===== config.mk =====
export PLATFORM = asap7
export DESIGN_NAME = bdense_seq_flat
export DESIGN_NICKNAME = d
export VERILOG_FILES = /design/src/rtl/bdense_seq_if.sv /design/src/rtl/bdense_seq.sv /design/src/flat_wrapper.sv
export SDC_FILE = /design/constraint.sdc
export NUM_CORES = 1
export LEC_CHECK = 0
export ABC_AREA = 1
export BUFFER_PORTS_ARGS = -buffer_cell BUFx3_ASAP7_75t_R
export CORE_UTILIZATION = 30
export CORNER = BC
export CTS_BUF_LIST = BUFx4_ASAP7_75t_R BUFx8_ASAP7_75t_R
export CTS_CLUSTER_DIAMETER = 50
export DETAILED_ROUTE_END_ITERATION = 6
export HOLD_SLACK_MARGIN = 10.0
export PLACE_DENSITY_LB_ADDON = 0.3
export SETUP_SLACK_MARGIN = 50.0
export SYNTH_ARGS = -nofsm -noshare
export SYNTH_HDL_FRONTEND = slang
export SYNTH_SLANG_ARGS = --single-unit

===== constraint.sdc =====
# times in ps, capacitances in fF
create_clock -name clk -period 740 [get_ports clk]
set_input_delay 37 -clock clk [delete_from_list [all_inputs] [get_ports clk]]
set_output_delay 37 -clock clk [all_outputs]
set_load 2 [all_outputs]

===== src/rtl/bdense_seq_if.sv =====
// Handshake and weight-memory bundle for the bdense_seq binary dense sequencer.
// The master side is the sequencer; the slave side is its environment.
interface bdense_seq_if #(
  parameter int IWIDTH = 64,
  parameter int OWIDTH = 32,
  parameter int PAR    = 8,
  parameter int AW     = ($clog2(OWIDTH / PAR) < 1) ? 1 : $clog2(OWIDTH / PAR)
);
  logic                    in_valid;
  logic                    in_ready;
  logic [IWIDTH-1:0]       vecX;
  logic                    w_en;
  logic [AW-1:0]           w_addr;
  logic [PAR*IWIDTH-1:0]   w_data;
  logic                    out_valid;
  logic                    out_ready;
  logic [OWIDTH-1:0]       vecO;
  logic                    busy;

  modport master (
    input  in_valid, vecX, w_data, out_ready,
    output in_ready, w_en, w_addr, out_valid, vecO, busy
  );

  modport slave (
    output in_valid, vecX, w_data, out_ready,
    input  in_ready, w_en, w_addr, out_valid, vecO, busy
  );
endinterface


===== src/rtl/bdense_seq.sv =====
// Time-multiplexed XNOR-popcount-threshold dense layer: evaluates PAR neurons per
// cycle from weight rows fetched out of a 1-cycle-latency synchronous memory.
module bdense_seq #(
  parameter int IWIDTH = 64,
  parameter int OWIDTH = 32,
  parameter int PAR    = 8,
  parameter int AW     = ($clog2(OWIDTH / PAR) < 1) ? 1 : $clog2(OWIDTH / PAR)
) (
  input  logic          clk,
  input  logic          rst,
  bdense_seq_if.master  bus
);
  localparam int G   = OWIDTH / PAR;
  localparam int KW  = $clog2(G + 1);
  localparam int PCW = $clog2(IWIDTH + 1);
  localparam logic [KW-1:0] G_K    = KW'(G);
  localparam logic [AW-1:0] LAST_C = AW'(G - 1);
  localparam logic [PCW:0]  THR    = (PCW + 1)'(IWIDTH);

  typedef enum logic [1:0] {IDLE, RUN, DONE} state_t;

  state_t              state_q;
  logic [KW-1:0]       k_q;
  logic [AW-1:0]       c_q;
  logic                cap_q;
  logic                w_en_q;
  logic [AW-1:0]       w_addr_q;
  logic [IWIDTH-1:0]   xreg_q;
  logic [OWIDTH-1:0]   vecO_q;
  logic [OWIDTH-1:0]   vecO_d;
  logic [PAR-1:0]      grp_bits;

  function automatic logic [PCW-1:0] xnor_pop(input logic [IWIDTH-1:0] x,
                                              input logic [IWIDTH-1:0] w);
    logic [IWIDTH-1:0] m;
    logic [PCW-1:0]    pc;
    m  = ~(x ^ w);
    pc = '0;
    for (int i = 0; i < IWIDTH; i++) pc = pc + PCW'(m[i]);
    return pc;
  endfunction

  // A tie (pc == IWIDTH/2) maps to +1, matching sign(0) = +1.
  function automatic logic neuron_bit(input logic [PCW-1:0] pc);
    return ({pc, 1'b0} >= THR);
  endfunction

  always_comb begin
    int base;
    grp_bits = '0;
    for (int j = 0; j < PAR; j++)
      grp_bits[j] = neuron_bit(xnor_pop(xreg_q, bus.w_data[j*IWIDTH +: IWIDTH]));
    base   = int'(c_q) * PAR;
    vecO_d = vecO_q;
    if (cap_q) vecO_d[base +: PAR] = grp_bits;
  end

  // cap_q is last cycle's read strobe: the row data for that read is on w_data now.
  always_ff @(posedge clk) begin
    if (rst) begin
      state_q  <= IDLE;
      k_q      <= '0;
      c_q      <= '0;
      cap_q    <= 1'b0;
      w_en_q   <= 1'b0;
      w_addr_q <= '0;
      vecO_q   <= '0;
    end else begin
      cap_q  <= w_en_q;
      vecO_q <= vecO_d;
      case (state_q)
        IDLE: begin
          w_en_q <= 1'b0;
          if (bus.in_valid) begin
            xreg_q   <= bus.vecX;
            w_en_q   <= 1'b1;
            w_addr_q <= '0;
            k_q      <= KW'(1);
            c_q      <= '0;
            state_q  <= RUN;
          end
        end
        RUN: begin
          if (k_q < G_K) begin
            w_en_q   <= 1'b1;
            w_addr_q <= k_q[AW-1:0];
            k_q      <= k_q + KW'(1);
          end else begin
            w_en_q <= 1'b0;
          end
          if (cap_q) begin
            if (c_q == LAST_C) state_q <= DONE;
            else               c_q     <= c_q + AW'(1);
          end
        end
        DONE: begin
          w_en_q <= 1'b0;
          if (bus.out_ready) state_q <= IDLE;
        end
        default: state_q <= IDLE;
      endcase
    end
  end

  assign bus.in_ready  = (state_q == IDLE);
  assign bus.out_valid = (state_q == DONE);
  assign bus.busy      = (state_q != IDLE);
  assign bus.w_en      = w_en_q;
  assign bus.w_addr    = w_addr_q;
  assign bus.vecO      = vecO_q;
endmodule


===== src/flat_wrapper.sv =====
// flat-port wrapper written by rule: the top's interface ports become plain ports
module bdense_seq_flat 
#(
  parameter int IWIDTH = 64,
  parameter int OWIDTH = 32,
  parameter int PAR    = 8,
  parameter int AW     = ($clog2(OWIDTH / PAR) < 1) ? 1 : $clog2(OWIDTH / PAR)
)
  (clk, rst, bus_in_valid, bus_vecX, bus_w_data, bus_out_ready, bus_in_ready, bus_w_en, bus_w_addr, bus_out_valid, bus_vecO, bus_busy);
  bdense_seq_if #(.IWIDTH(IWIDTH), .OWIDTH(OWIDTH), .PAR(PAR), .AW(AW)) bus_i ();
  input  logic clk;
  input  logic rst;
  input wire logic [$bits(bus_i.in_valid)-1:0] bus_in_valid;
  input wire logic [$bits(bus_i.vecX)-1:0] bus_vecX;
  input wire logic [$bits(bus_i.w_data)-1:0] bus_w_data;
  input wire logic [$bits(bus_i.out_ready)-1:0] bus_out_ready;
  output wire logic [$bits(bus_i.in_ready)-1:0] bus_in_ready;
  output wire logic [$bits(bus_i.w_en)-1:0] bus_w_en;
  output wire logic [$bits(bus_i.w_addr)-1:0] bus_w_addr;
  output wire logic [$bits(bus_i.out_valid)-1:0] bus_out_valid;
  output wire logic [$bits(bus_i.vecO)-1:0] bus_vecO;
  output wire logic [$bits(bus_i.busy)-1:0] bus_busy;
  assign bus_i.in_valid = bus_in_valid;
  assign bus_i.vecX = bus_vecX;
  assign bus_i.w_data = bus_w_data;
  assign bus_i.out_ready = bus_out_ready;
  assign bus_in_ready = bus_i.in_ready;
  assign bus_w_en = bus_i.w_en;
  assign bus_w_addr = bus_i.w_addr;
  assign bus_out_valid = bus_i.out_valid;
  assign bus_vecO = bus_i.vecO;
  assign bus_busy = bus_i.busy;
  bdense_seq #(.IWIDTH(IWIDTH), .OWIDTH(OWIDTH), .PAR(PAR), .AW(AW)) u_core (.clk(clk), .rst(rst), .bus(bus_i));
endmodule

==> flow_results.org, run 1 <==
** Critical path
- Destination of the worst register-to-register timing path :: u_core.bus.vecO[15]
- The worst setup path is captured at a register.
- The number of cells on the worst reg-to-reg path is 20.
- CP endpoint :: u_core.bus.vecO[15]
- Worst setup path startpoint :: u_core.xreg_q[44]
- At the worst endpoint, the required time is about 780 ps.
- Worst setup path class :: register to register
- The worst setup path is launched from a register.
- Reg-to-reg slack, setup :: 83 ps
- In this run the worst path has a maximum fanout of 9.
- Worst reg2reg path startpoint :: u_core.xreg_q[44]
- Data on the critical path arrives at its endpoint at a little under 700 ps.

** Cells and area
- Final layout net count :: roughly 4000
- Compared with the post-synthesis result, the final layout area differs by 23.73%.
- The post-route netlist has between 40% and 50% of its cells at a drive strength greater than 1.
- Number of filler cells placed in the layout :: slightly below 5000
- The repair_antennas step left the layout with diodes totalling 0.

** Die
- The core region is 965.8 sq um.
- Die X :: roughly 33 um
- Count of pins on the block boundary :: 618
- Floorplan die height :: ~33 um
- The initial utilization of the core area, before any placement, comes to 30.18%.
- The floorplan step defined a die boundary enclosing around 0.0011 sq mm.
- The initialized floorplan defines 115 standard-cell rows.

** Timing
- The worst path uses between 80% and 90% of the clock period.
- Setup repair after global routing left no endpoint under its margin.
- Minimum period implied by the final worst setup slack :: approximately 660 ps
- Number of failing hold endpoints at the final stage :: 0
- Worst relative slew slack :: around 15%
- Fin Setup TNS :: 0 ps
- Derived from the worst setup path, the maximum achievable clock frequency is 1.522 GHz.
- At the pin with the least slew margin, the transition time is 271.2 ps.
- The max-slew violation total from the final report came to 0.
- Final setup violation count :: 0
- Worst-case clock skew :: slightly above 8 ps

** Detailed routing
- After detailed routing, the number of vias per cell comes to between 6 and 7.
- Initial DRT Pass Iterations :: 4
- For this block, the routed nets add up to a little under 10 mm of wire.
- Number of nets still failing antenna checks after routing :: 0
- Summing over every cut layer, the via total after detailed routing is around 20000.
- In the final routing, the length of wire on M2 measures about 3.5 mm.
- Dividing the detail-routed wire length by the instance count gives between 2 and 3 um.
- Summed over all nets, wire length on M4 after detailed routing comes to around 1.1 mm.
- First DRT Iteration DRCs :: 483
- Routed wire length on M3 :: 4.197 mm
- For this run, design rule violations remaining after detail routing come to 0.

** Clock tree
- Clock-pin slew was measured on the worst setup and hold paths at approximately 29 ps.
- TritonCTS built the clock tree.
- Maximum count of clock buffers along a single path :: 2
- The clock drives between 100 and 150 sinks.
- Htree depth :: 3
- Root cell of the clock tree :: BUFx8
- Worst-skew pair later-pin latency :: 54 ps
- Cts bufs inserted :: 9

** Synthesis
- Number of distinct library cell variants in the gate-level netlist after synthesis :: 30
- The average instance in the mapped netlist occupies roughly 0.13 sq um.
- Syn_nets :: between 3000 and 4000
- Sequential cell area fraction in the yosys report :: between 10% and 20%
- Yosys synthesis warning count :: 1
- The synthesized design contains between 100 and 150 register bits.
- In this run the cell area of the synthesized design comes to between 200 and 300 sq um.
- Cell count after synthesis :: between 2000 and 2500

** Global routing
- Global routing finished with a remaining overflow of 0.
- Vias in the first global route :: ~20000
- The first global-routing pass estimated ~13 mm of wire.
- Global routing consumed, over all layers together, between 10% and 20% of the routing resources.
- Entering global routing, the biggest net connects 69 pins.

** Placement
- Post-DP HPWL :: approximately 9 mm
- Placer's final routability congestion estimate :: 0.6042
- IO buf count :: 617

** Min path
- The min-delay analysis places its worst path in the category input pin to register.
- The worst hold path begins at bus_vecX[23].

** Job
- Number of max-cap violations :: 0

** Status
- The flow ran to the end, and the final reports show no timing, DRC or antenna violations.
[worst max-delay path: stages (launching register included)]
cell,delay (ps)
DFFHQNx1,72
XNOR2x2,37
FAx1,46
FAx1,55
INVx1,16
FAx1,61
INVx1,26
FAx1,34
INVx1,14
FAx1,32
INVx1,15
FAx1,36
INVx1,15
FAx1,53
FAx1,33
XOR2x2,29
NOR2x1,9
NAND2x1,8
OAI21x1,11
AOI21x1,19
AOI21x1,12
[area by class of cell]
class	instances	area, sq um	share of cell area, %
clock buffers	10	1.750	0.4851
repair buffers	753	64.04	17.76
inverters	671	29.48	8.174
well taps	288	8.398	2.329
multi-input cells	1450	224.0	62.11
clock inverters	6	1.779	0.4932
flip-flops and latches	107	31.22	8.655
[cell usage in the layout (no fill, tap or decap)]
cell type,Yosys,layout
AND2x2,24,24
AND2x4,1,1
AND3x1,31,31
AND3x2,2,2
AND3x4,1,1
AND4x1,1,1
AO21x1,46,46
AO32x1,1,1
AOI21x1,63,63
BUFx2,67,130
BUFx3,10,622
BUFx6f,1,1
BUFx8,0,10
CKINVDCx5p33,0,1
CKINVDCx6p67,0,3
CKINVDCx8,0,1
DFFHQNx1,107,106
DFFHQNx2,0,1
FAx1,408,408
INVx1,663,663
INVx2,7,7
INVx3,1,1
INVx4,0,1
MAJx2,8,8
NAND2x1,108,107
NAND2x2,1,2
NOR2x1,38,38
NOR2x2,4,4
OA21x2,81,81
OAI21x1,18,18
XNOR2x1,2,2
XNOR2x2,192,192
XOR2x1,19,19
XOR2x2,401,401
[sequential cells by signal (all words and copies together) (netlist names)]
name,count
u_core.xreg_q,64
u_core.bus.vecO,32
u_core.k_q,3
u_core.bus.w_addr,2
u_core.c_q,2
u_core.state_q,2
u_core.bus.w_en,1
u_core.cap_q,1
[worst min-delay path by stage]
stage	to	slack (ps)	depth (start not counted)
after global placement	u_core.cap_q	40	1
after CTS	u_core.state_q[0]	14	2
final	u_core.xreg_q[23]	17	4
after floorplan	u_core.cap_q	36	1
after detailed placement	u_core.cap_q	39	1
after global routing	u_core.xreg_q[23]	13	4
[what timing repair did]
| action | in CTS | in global routing |
|---|---|---|
| setup buffers | 0 | 1 |
| endpoints found under the setup margin | 0 | 8 |
| hold buffers | 130 | 0 |
| resized for setup | 0 | 1 |
| hold endpoints to repair | 65 | 0 |
[per-layer routing]
layer  up-vias  track usage, %  share of wire (%)
M3        1357           19.07                 43
M1        6970               -                  -
M7           -               0                  0
M4         449           5.255                 11
M5          14           6.102                9.4
M6           0          0.1284               0.14
M2       11510           22.35                 36
[logic make-up (layout without fill, tap and decap cells)]
| logic type | Yosys count | count (layout) | share of synthesized area (%) |
|---|---|---|---|
| xor gates and xnor gates | 614 | 614 | 33.89 |
| buffers and inverters | 756 | 1440 | 12.47 |
| and+or+nand+nor | 211 | 211 | 6.508 |
| adders and majority gates | 416 | 416 | 28.93 |
| AOI/OAI and AO/OA | 209 | 209 | 7.498 |
| DFF | 107 | 107 | 10.70 |
[metrics by stage]
stage / util, % / worst slack, ps / instances / cell area [sq um] / hold WS, ps
2_1_floorplan: - / 155.6 / 2313 / 291.5 / 35.97
3_3_place_gp: 35.99 / 74.25 / 3138 / 347.5 / 39.53
4_1_cts: 37.33 / 65.22 / 3284 / 360.5 / 14.22
5_1_grt: 37.34 / 56.44 / 3285 / 360.7 / 12.69
6_report: 37.34 / 83.09 / 3285 / 360.7 / 17.45
3_5_place_dp: 35.99 / 69.83 / 3138 / 347.5 / 39.08
[Yosys cell counts, drive strengths merged]
library cell,n,area (sq um)
INV,671,29.48
AND3,34,3.120
OAI21,18,2.100
AO32,1,0.1166
AO21,46,4.024
XOR2,420,67.64
AND2,25,2.245
AOI21,63,7.348
AND4,1,0.1021
NAND2,109,9.594
DFFHQN,107,31.20
OA21,81,8.267
XNOR2,194,31.14
MAJ,8,1.050
NOR2,42,3.907
BUF,85,6.867
FA,408,83.28
Power of run 1 is left out: the tool's default activity adds up to more than one toggle a clock period on the data nets, which glitch-free logic cannot reach.
==> run 2: changes to the inputs <==
==> constraint.sdc (replaced) <==
# times in ps, capacitances in fF
create_clock -name clk -period 740 [get_ports clk]
set_input_delay 148 -clock clk [delete_from_list [all_inputs] [get_ports clk]]
set_output_delay 148 -clock clk [all_outputs]
set_load 2 [all_outputs]
==> run 2 against run 1 <==
Compared with the run above:
- clock skew is 2.8 ps lower
- wire length is 0.62% lower
- cell area is 1.4% lower
- register-to-register slack worse by 7 ps
- worst setup slack worse by 25 ps
- via count is 1.9% lower
- clock-buffer cell count is 1 lower
- non-clock buffer count is 74 lower
- cell count is 2.3% lower
- critical endpoint is now u_core.bus.vecO[6]
- largest cell class unchanged
==> flow_results.org, run 2 (synthesized netlist as in run 1, its figures left out) <==
** Status
- Outcome :: finished clean (unchanged)

** Detailed routing
- The DRC violations left came to 0 (unchanged).
- The via count was 19920 (was 20300).
- The wire length after detailed routing is 9.627 mm (was 9.687 mm).
- The average wire per standard cell was 2.998 um (was 2.949 um).
- First DRT Iteration DRCs :: 449 (was 483)
- The count of nets left with antenna violations after detail routing is 0 (unchanged).
- The detailed-routing iteration count for the pre-antenna-repair pass came to 4 (unchanged).
- The average via count per standard cell came to 6.203 (was 6.180).

** Die
- The starting density of the core is 30.18% (unchanged).
- The height of the die was 33.17 um (unchanged).
- The floorplan row count is 115 (unchanged).
- Area of the core region :: 965.8 sq um (unchanged)
- The boundary pin count was 618 (unchanged).
- The die boundary width is 33.17 um (unchanged).
- Overall die area :: 0.001100 sq mm (unchanged)

** Timing
- Slew @ Worst Pin :: 158.7 ps (was 271.2 ps)
- The worst-case headroom to the max-slew limit was 50.41% (was 15.25%).
- The setup TNS after final layout is 0 ps (unchanged).
- The max-slew violation total from the final report came to 0 (unchanged).
- Final setup violation count :: 0 (unchanged)
- Number of failing hold endpoints at the final stage :: 0 (unchanged)
- Unrepaired setup endpoints after global routing :: true (was false)
- Period utilization :: 92.15% (was 88.77%)
- The timing-limited maximum frequency is 1.467 GHz (was 1.522 GHz).
- The final critical-path required period is 681.9 ps (was 656.9 ps).
- Worst-case clock skew :: 5.467 ps (was 8.249 ps)

** Cells and area
- The number of flip-flops in the largest register is 64 (unchanged).
- The number of standard cells in the final layout excluding fillers came to 3211 (was 3285).
- The area used by multi-input combinational logic is 224.0 sq um (unchanged).
- Inserted Diodes :: 0 (unchanged)
- Commonest non-fill, non-tap cell in the layout :: BUFx3 (was INVx1)
- Number of filler cells placed in the layout :: 4927 (was 4888)
- Commonest cells after routing, fill and taps aside: BUFx3 (676), INVx1 (662), FAx1 (408), XOR2x2 (401), XNOR2x2 (192) (was INVx1 (663), BUFx3 (622), FAx1 (408), XOR2x2 (401), XNOR2x2 (192)).
- Final layout net count :: 3906 (was 3980)
- Flip-flop and latch area :: 31.20 sq um (was 31.22 sq um)
- The area added between synthesis and finish is 21.95% (was 23.73%).
- Largest register by flop count :: u_core.xreg_q (unchanged)
- The fraction of layout cells with a size suffix above 1 came to 48.58% (was 49.85%).

** Critical path
- Worst setup path startpoint :: bus_w_data[384] (was u_core.xreg_q[44])
- The register-to-register path setup slack is 76 ps (was 83 ps).
- Largest fanout of any net on the critical path :: 4 (was 9)
- Endpoint required time on the critical path :: 777 ps (was 776 ps)
- Worst reg2reg path startpoint :: u_core.xreg_q[1] (was u_core.xreg_q[44])
- Destination of the worst register-to-register timing path :: u_core.bus.vecO[6] (was u_core.bus.vecO[15])
- CP Capture Type :: register (unchanged)
- Worst endpoint data arrival time :: 719 ps (was 693 ps)
- Type of origin of the critical path :: input pin (was register)
- The number of cells traversed by the worst register-to-register path was 27 (was 20).
- The category of the most critical setup path is input pin to register (was register to register).

** Min path
- Worst min-delay path endpoint :: u_core.cap_q (was u_core.xreg_q[23])
- The cell depth of the worst min-delay path was 1 (was 4).
- The hold path startpoint was u_core.bus.w_en (was bus_vecX[23]).
- Type of the most critical hold path :: register to register (was input pin to register)

** Global routing
- The first-pass GRT wire length was 13.35 mm (was 13.39 mm).
- Vias in the first global route :: 20140 (was 20100)
- The total global-route track usage was 10.58% (was 10.63%).
- The final global-route overflow total came to 0 (unchanged).
- Largest net degree at the start of global routing :: 48 (was 69)

** Clock tree
- The maximum clock insertion buffer count was 2 (unchanged).
- The clock tree root buffer cell was BUFx8 (unchanged).
- Worst-skew pair later-pin latency :: 52 ps (was 54 ps)
- Cts bufs inserted :: 9 (unchanged)
- The total number of clock tree sinks came to 107 (unchanged).
- The clock-pin transition on the worst setup and hold timing paths was 17 ps (was 29 ps).
- The depth of the CTS H-tree was 3 (unchanged).
- TritonCTS clock tree :: built (unchanged)
- # hold bufs at CTS :: 0 (was 130)

** Placement
- The half-perimeter wire length of the detailed placement result came to 9.066 mm (was 9.026 mm).
- Placed insts :: 3182 (was 3138)
- The quantity of I/O buffers inserted on ports was 617 (unchanged).
- Placer's final routability congestion estimate :: 0.6027 (was 0.6042)

** Job
- The number of violations of the max-capacitance limit was 0 (unchanged).
==> run 2: cell types whose count changed in the layout (fill, tap and decap cells not counted), moves of 2 or more <==
| cell | delta |
|---|---|
| BUFx2 | -130 |
| BUFx3 | +54 |
| BUFx6f | +2 |
| CKINVDCx6p67 | -2 |
| INVx8 | +2 |
==> run 2: per-stage QoR <==
step	instance area (sq um)	worst slack, ps	util [%]	hold WS, ps
after global routing	355.5	38.17	36.81	38.79
after floorplan	291.5	69.68	-	35.97
after detailed placement	351.5	4.115	36.39	37.12
after global placement	351.5	-0.07061	36.39	36.60
after CTS	354.3	61.80	36.68	37.25
final	355.5	58.12	36.81	36.91
==> run 2: timing repair <==
action                     4_1_cts  5_1_grt
setup buffers                    0       13
setup endpoints to repair        0       20
resized for setup                0        3
==> run 2: area by class of cell <==
class	count	area share, %
multi-input cells	1450	63.01
repair buffers	679	16.76
flip-flops and latches	107	8.777
inverters	671	8.297
well taps	288	2.362
clock buffers	9	0.4430
clock inverters	7	0.3486
==> run 2: how the worst max path moves through the flow <==
| stage | slack [ps] | to |
|---|---|---|
| floorplan | 70 | u_core.bus.vecO[14] |
| global placement | -0.07 | u_core.bus.vecO[7] |
| detailed placement | 4 | u_core.bus.vecO[22] |
| CTS | 62 | u_core.bus.vecO[7] |
| global route | 38 | u_core.bus.vecO[6] |
| finish | 58 | u_core.bus.vecO[6] |
==> run 2: metal layers <==
metal | routed length, um | up-vias | global-route usage (%) | share of wire, %
M1 | - | 6818 | - | -
M2 | 3469 | 11360 | 22.23 | 36
M3 | 4178 | 1279 | 19.13 | 43
M4 | 1090 | 444 | 5.345 | 11
M5 | 870 | 12 | 5.789 | 9.0
M6 | 5 | 4 | 0 | 0.052
M7 | 13 | - | 0.1005 | 0.14
==> run 2: critical path, stage by stage <==
cell and delay, ps:
BUFx6f 9, XOR2x2 25, XOR2x2 28, FAx1 35
INVx1 14, FAx1 17, INVx1 14, FAx1 34
BUFx3 19, XOR2x2 26, FAx1 34, BUFx3 20
INVx2 7, FAx1 28, INVx1 15, FAx1 32
INVx1 14, FAx1 30, INVx1 14, FAx1 38
BUFx3 18, XOR2x2 19, NOR2x1 10, OAI21x1 10
NAND2x1 14, AOI21x1 23, AOI21x1 14
Power of run 2 is left out for the same reason.
==> run 3: changes to the inputs <==
- ABC_AREA: 1 -> not set
- CAP_MARGIN: not set -> 10
- CORE_MARGIN: not set -> 1
==> run 3 against run 2 <==
Compared with the run above:
- sequential share of layout area is 0.21 points lower
- non-clock buffer count is 15 higher
- wire length is 3.3% higher
- clock skew is 1.1 ps higher
- utilization hardly changed
- synthesized cell count is 2.7% higher
- die area is 2.5% higher
==> flow_results.org, run 3 <==
** Clock tree
- Root cell of the clock tree :: BUFx8 (unchanged)
- TritonCTS clock tree :: built (unchanged)
- The number of buffers added by the clock tree synthesis step was 9 (unchanged).
- The clock-pin transition on the worst setup and hold timing paths was 18 ps (was 17 ps).
- Clk sink count :: 107 (unchanged)
- # hold bufs at CTS :: 0 (unchanged)
- Worst-skew pair later-pin latency :: 53 ps (was 52 ps)
- Htree depth :: 3 (unchanged)
- The maximum clock insertion buffer count is 2 (unchanged).

** Timing
- The worst-case headroom to the max-slew limit is 12.33% (was 50.41%).
- Maximum clock rate :: 1.479 GHz (was 1.467 GHz)
- The final critical-path required period came to 676.3 ps (was 681.9 ps).
- Number of pins with negative max-slew slack in the final report :: 0 (unchanged)
- The setup TNS after final layout was 0 ps (unchanged).
- The count of final setup violators is 0 (unchanged).
- Number of failing hold endpoints at the final stage :: 0 (unchanged)
- The maximum clock skew at final layout is 6.593 ps (was 5.467 ps).
- Unrepaired setup endpoints after global routing: true (unchanged).
- The post-route clock period utilization was 91.39% (was 92.15%).
- The transition time of the tightest slew-check pin was 280.5 ps (was 158.7 ps).

** Critical path
- Type of origin of the critical path :: input pin (unchanged)
- Worst setup path class :: input pin to register (unchanged)
- The peak fanout along the critical path came to 5 (was 4).
- The cell family contributing the most delay on the critical path is adder cells (unchanged).
- The cell with the most instances on the worst path was FAx1 (unchanged).
- CP Capture Type :: register (unchanged)
- The total buffers and inverters traversed by the critical path came to 8 (was 10).
- The number of cells traversed by the worst register-to-register path was 22 (was 27).
- Crit path depth :: 24 (was 27)
- The arrival time of the worst setup path came to 716 ps (was 719 ps).
- Cell Chain, Critical Path :: BUFx6f -> XNOR2x2 -> XNOR2x2 -> FAx1 -> INVx1 -> FAx1 -> INVx1 -> FAx1 -> BUFx3 -> XNOR2x2 -> XNOR2x2 -> FAx1 -> INVx1 -> FAx1 -> INVx1 -> FAx1 -> INVx1 -> FAx1 -> INVx1 -> FAx1 -> XNOR2x2 -> OR3x1 -> AND4x1 -> NOR3x1
- Slowest cell on the critical path :: FAx1 (unchanged)
- Maximum single-stage delay on the critical path :: 54 ps (was 38 ps)
- The critical path required time is 780 ps (was 777 ps).

** Cells and area
- The number of nets in the layout came to 3979 (was 3906).
- The most common library cell in the layout ignoring fill and taps was BUFx3 (unchanged).
- Fraction of layout cells with a size suffix above 1 :: 47.06% (was 48.58%)
- The final-layout fill cell count is 5075 (was 4927).
- Number of flip-flops under the largest register name :: 64 (unchanged)
- The register bank with the most flops was u_core.xreg_q (unchanged).
- Area growth from synthesis to layout :: 21.70% (was 21.95%)
- Commonest cells after routing, fill and taps aside :: BUFx3 (691), INVx1 (636), FAx1 (408), XOR2x2 (377), XNOR2x2 (235) (was BUFx3 (676), INVx1 (662), FAx1 (408), XOR2x2 (401), XNOR2x2 (192))
- Post-route insts no fill :: 3287 (was 3211)
- Inserted Diodes :: 0 (unchanged)

** Synthesis
- Synth cell count leaders :: INVx1 (638), FAx1 (408), XOR2x2 (377) (was INVx1 (663), FAx1 (408), XOR2x2 (401))
- Yosys synthesis warning count :: 1 (unchanged)
- Flip-flop and latch count after synthesis :: 107 (unchanged)
- Post-synth top area share :: 27.84% (was 28.57%)
- Synth Flop Type :: DFFHQNx1 (unchanged)
- Synthesized area :: 299.1 sq um (was 291.5 sq um)
- Fraction of synthesis flops using an asynchronous set or reset pin :: 0% (unchanged)
- Cell count after synthesis :: 2376 (was 2313)
- Cell taking the most area after synthesis :: FAx1 (unchanged)
- Sequential cell area fraction in the yosys report :: 10.43% (was 10.70%)
- The cell with the most instances after synthesis was INVx1 (unchanged).
- Synth area leaders: FAx1 (28%), XOR2x2 (20%), XNOR2x2 (13%), DFFHQNx1 (10%), INVx1 (9.3%) (was FAx1 (29%), XOR2x2 (22%), DFFHQNx1 (11%), XNOR2x2 (11%), INVx1 (9.9%)).
- Number of distinct library cell variants in the gate-level netlist after synthesis :: 32 (was 30)
- The post-synthesis average cell area came to 0.1259 sq um (was 0.1260 sq um).
- The number of nets in the synthesized netlist came to 3364 (was 3301).

** Die
- Area of the core region :: 987.7 sq um (was 965.8 sq um)
- The floorplan row count came to 116 (was 115).
- The die outline area was 0.001127 sq mm (was 0.001100 sq mm).
- The die boundary width came to 33.57 um (was 33.17 um).
- The boundary pin count was 618 (unchanged).
- The height of the die came to 33.57 um (was 33.17 um).
- The starting density of the core is 30.28% (was 30.18%).

** Placement
- Post-DP HPWL :: 9.195 mm (was 9.066 mm)
- IO buf count :: 617 (unchanged)
- Placed insts :: 3242 (was 3182)
- The global placement routability congestion is 0.6126 (was 0.6027).

** Global routing
- Layer carrying the most global-route usage :: M2 (unchanged)
- M4 track utilization from global routing :: 5.132% (was 5.345%)
- The M2 routing resource usage after global routing is 23.60% (was 22.23%).
- M3 GRT Util :: 18.68% (was 19.13%)
- The total global-route track usage came to 10.67% (was 10.58%).
- The final global-route overflow total is 0 (unchanged).
- The first-pass GRT wire length is 13.73 mm (was 13.35 mm).
- The maximum number of pins on one net before global-route repair was 66 (was 48).
- Vias in the first global route :: 20540 (was 20140)

** Detailed routing
- Overall via count from detail_route :: 20990 (was 19920)
- Initial DRT Pass Iterations :: 4 (unchanged)
- The average via count per standard cell came to 6.386 (was 6.203).
- Wirelength, routed :: 9.940 mm (was 9.627 mm)
- Drt wl/cell :: 3.024 um (was 2.998 um)
- Number of nets still failing antenna checks after routing :: 0 (unchanged)
- First DRT Iteration DRCs :: 521 (was 449)
- The DRC violations left is 0 (unchanged).

** Min path
- Type of the most critical hold path :: register to register (unchanged)
- The cell depth of the worst min-delay path came to 1 (unchanged).

** Status
- Outcome: finished clean (unchanged).

** Job
- The number of violations of the max-capacitance limit is 0 (unchanged).
run 3: changes by cell type after synthesis, moves of 43 or more:
| cell | delta |
|---|---|
| AO21x1 | +69 |
| AOI21x1 | -59 |
| NAND2x1 | -58 |
| NOR2x1 | +56 |
| OA21x2 | -46 |
| XNOR2x2 | +43 |
run 3: repair_timing:
item / CTS / global route
resized for setup: 0 / 6
setup buffers: 0 / 29
setup endpoints to repair: 0 / 28
run 3: worst register-to-register path, stage delays in order, from the launching register on:
cell	delay, ps
DFFHQNx1	57
BUFx3	27
XNOR2x2	31
FAx1	51
FAx1	24
INVx1	15
FAx1	42
BUFx3	19
XNOR2x2	22
XNOR2x2	28
FAx1	16
INVx1	12
FAx1	37
INVx1	16
FAx1	37
INVx1	14
FAx1	46
INVx1	14
FAx1	54
XNOR2x2	30
OR3x1	26
AND4x1	17
NOR3x1	8
run 3: final cells by class:
class / count / area (sq um) / area share (%)
clock inverter: 6 / 1.327 / 0.3645
inverter: 638 / 27.94 / 7.675
sequential: 107 / 31.20 / 8.572
multi-input combinational: 1541 / 232.5 / 63.87
clock buffer: 10 / 1.677 / 0.4606
timing repair buffer: 694 / 60.89 / 16.73
tap: 291 / 8.486 / 2.331
run 3: worst paths after layout:
path	start	end	slack, ps
setup / recovery	bus_w_data[384]	u_core.bus.vecO[30]	64
hold / removal	u_core.bus.w_en	u_core.cap_q	44
setup reg to reg	u_core.xreg_q[8]	u_core.bus.vecO[22]	87
hold reg to reg	u_core.bus.w_en	u_core.cap_q	44
run 3: layer usage:
layer  up-vias  wire [um]
M4         429       1142
M2       11860       3690
M7           -          0
M5          16        947
M1        7240          -
M3        1441       4159
M6          10          0
run 3: stage by stage:
| stage | hold slack, ps | worst slack [ps] | util [%] | cell area, sq um |
|---|---|---|---|---|
| after floorplan | 38.50 | 36.76 | - | 299.1 |
| after global placement | 42.29 | -7.435 | 36.27 | 358.2 |
| after detailed placement | 42.05 | -5.809 | 36.27 | 358.2 |
| after CTS | 43.03 | 58.50 | 36.57 | 361.2 |
| after global routing | 45.33 | 44.11 | 36.85 | 364.0 |
| final | 44.17 | 63.72 | 36.85 | 364.0 |
run 3: cell families after synthesis:
kind of cell / Yosys count / share of synthesized area (%)
buf+inv: 728 / 11.84
compound gates: 178 / 5.742
simple gates: 325 / 10.52
flops: 107 / 10.43
fa+ha+maj: 425 / 28.59
xor+xnor: 613 / 32.88
Power of run 3 is left out for the same reason.
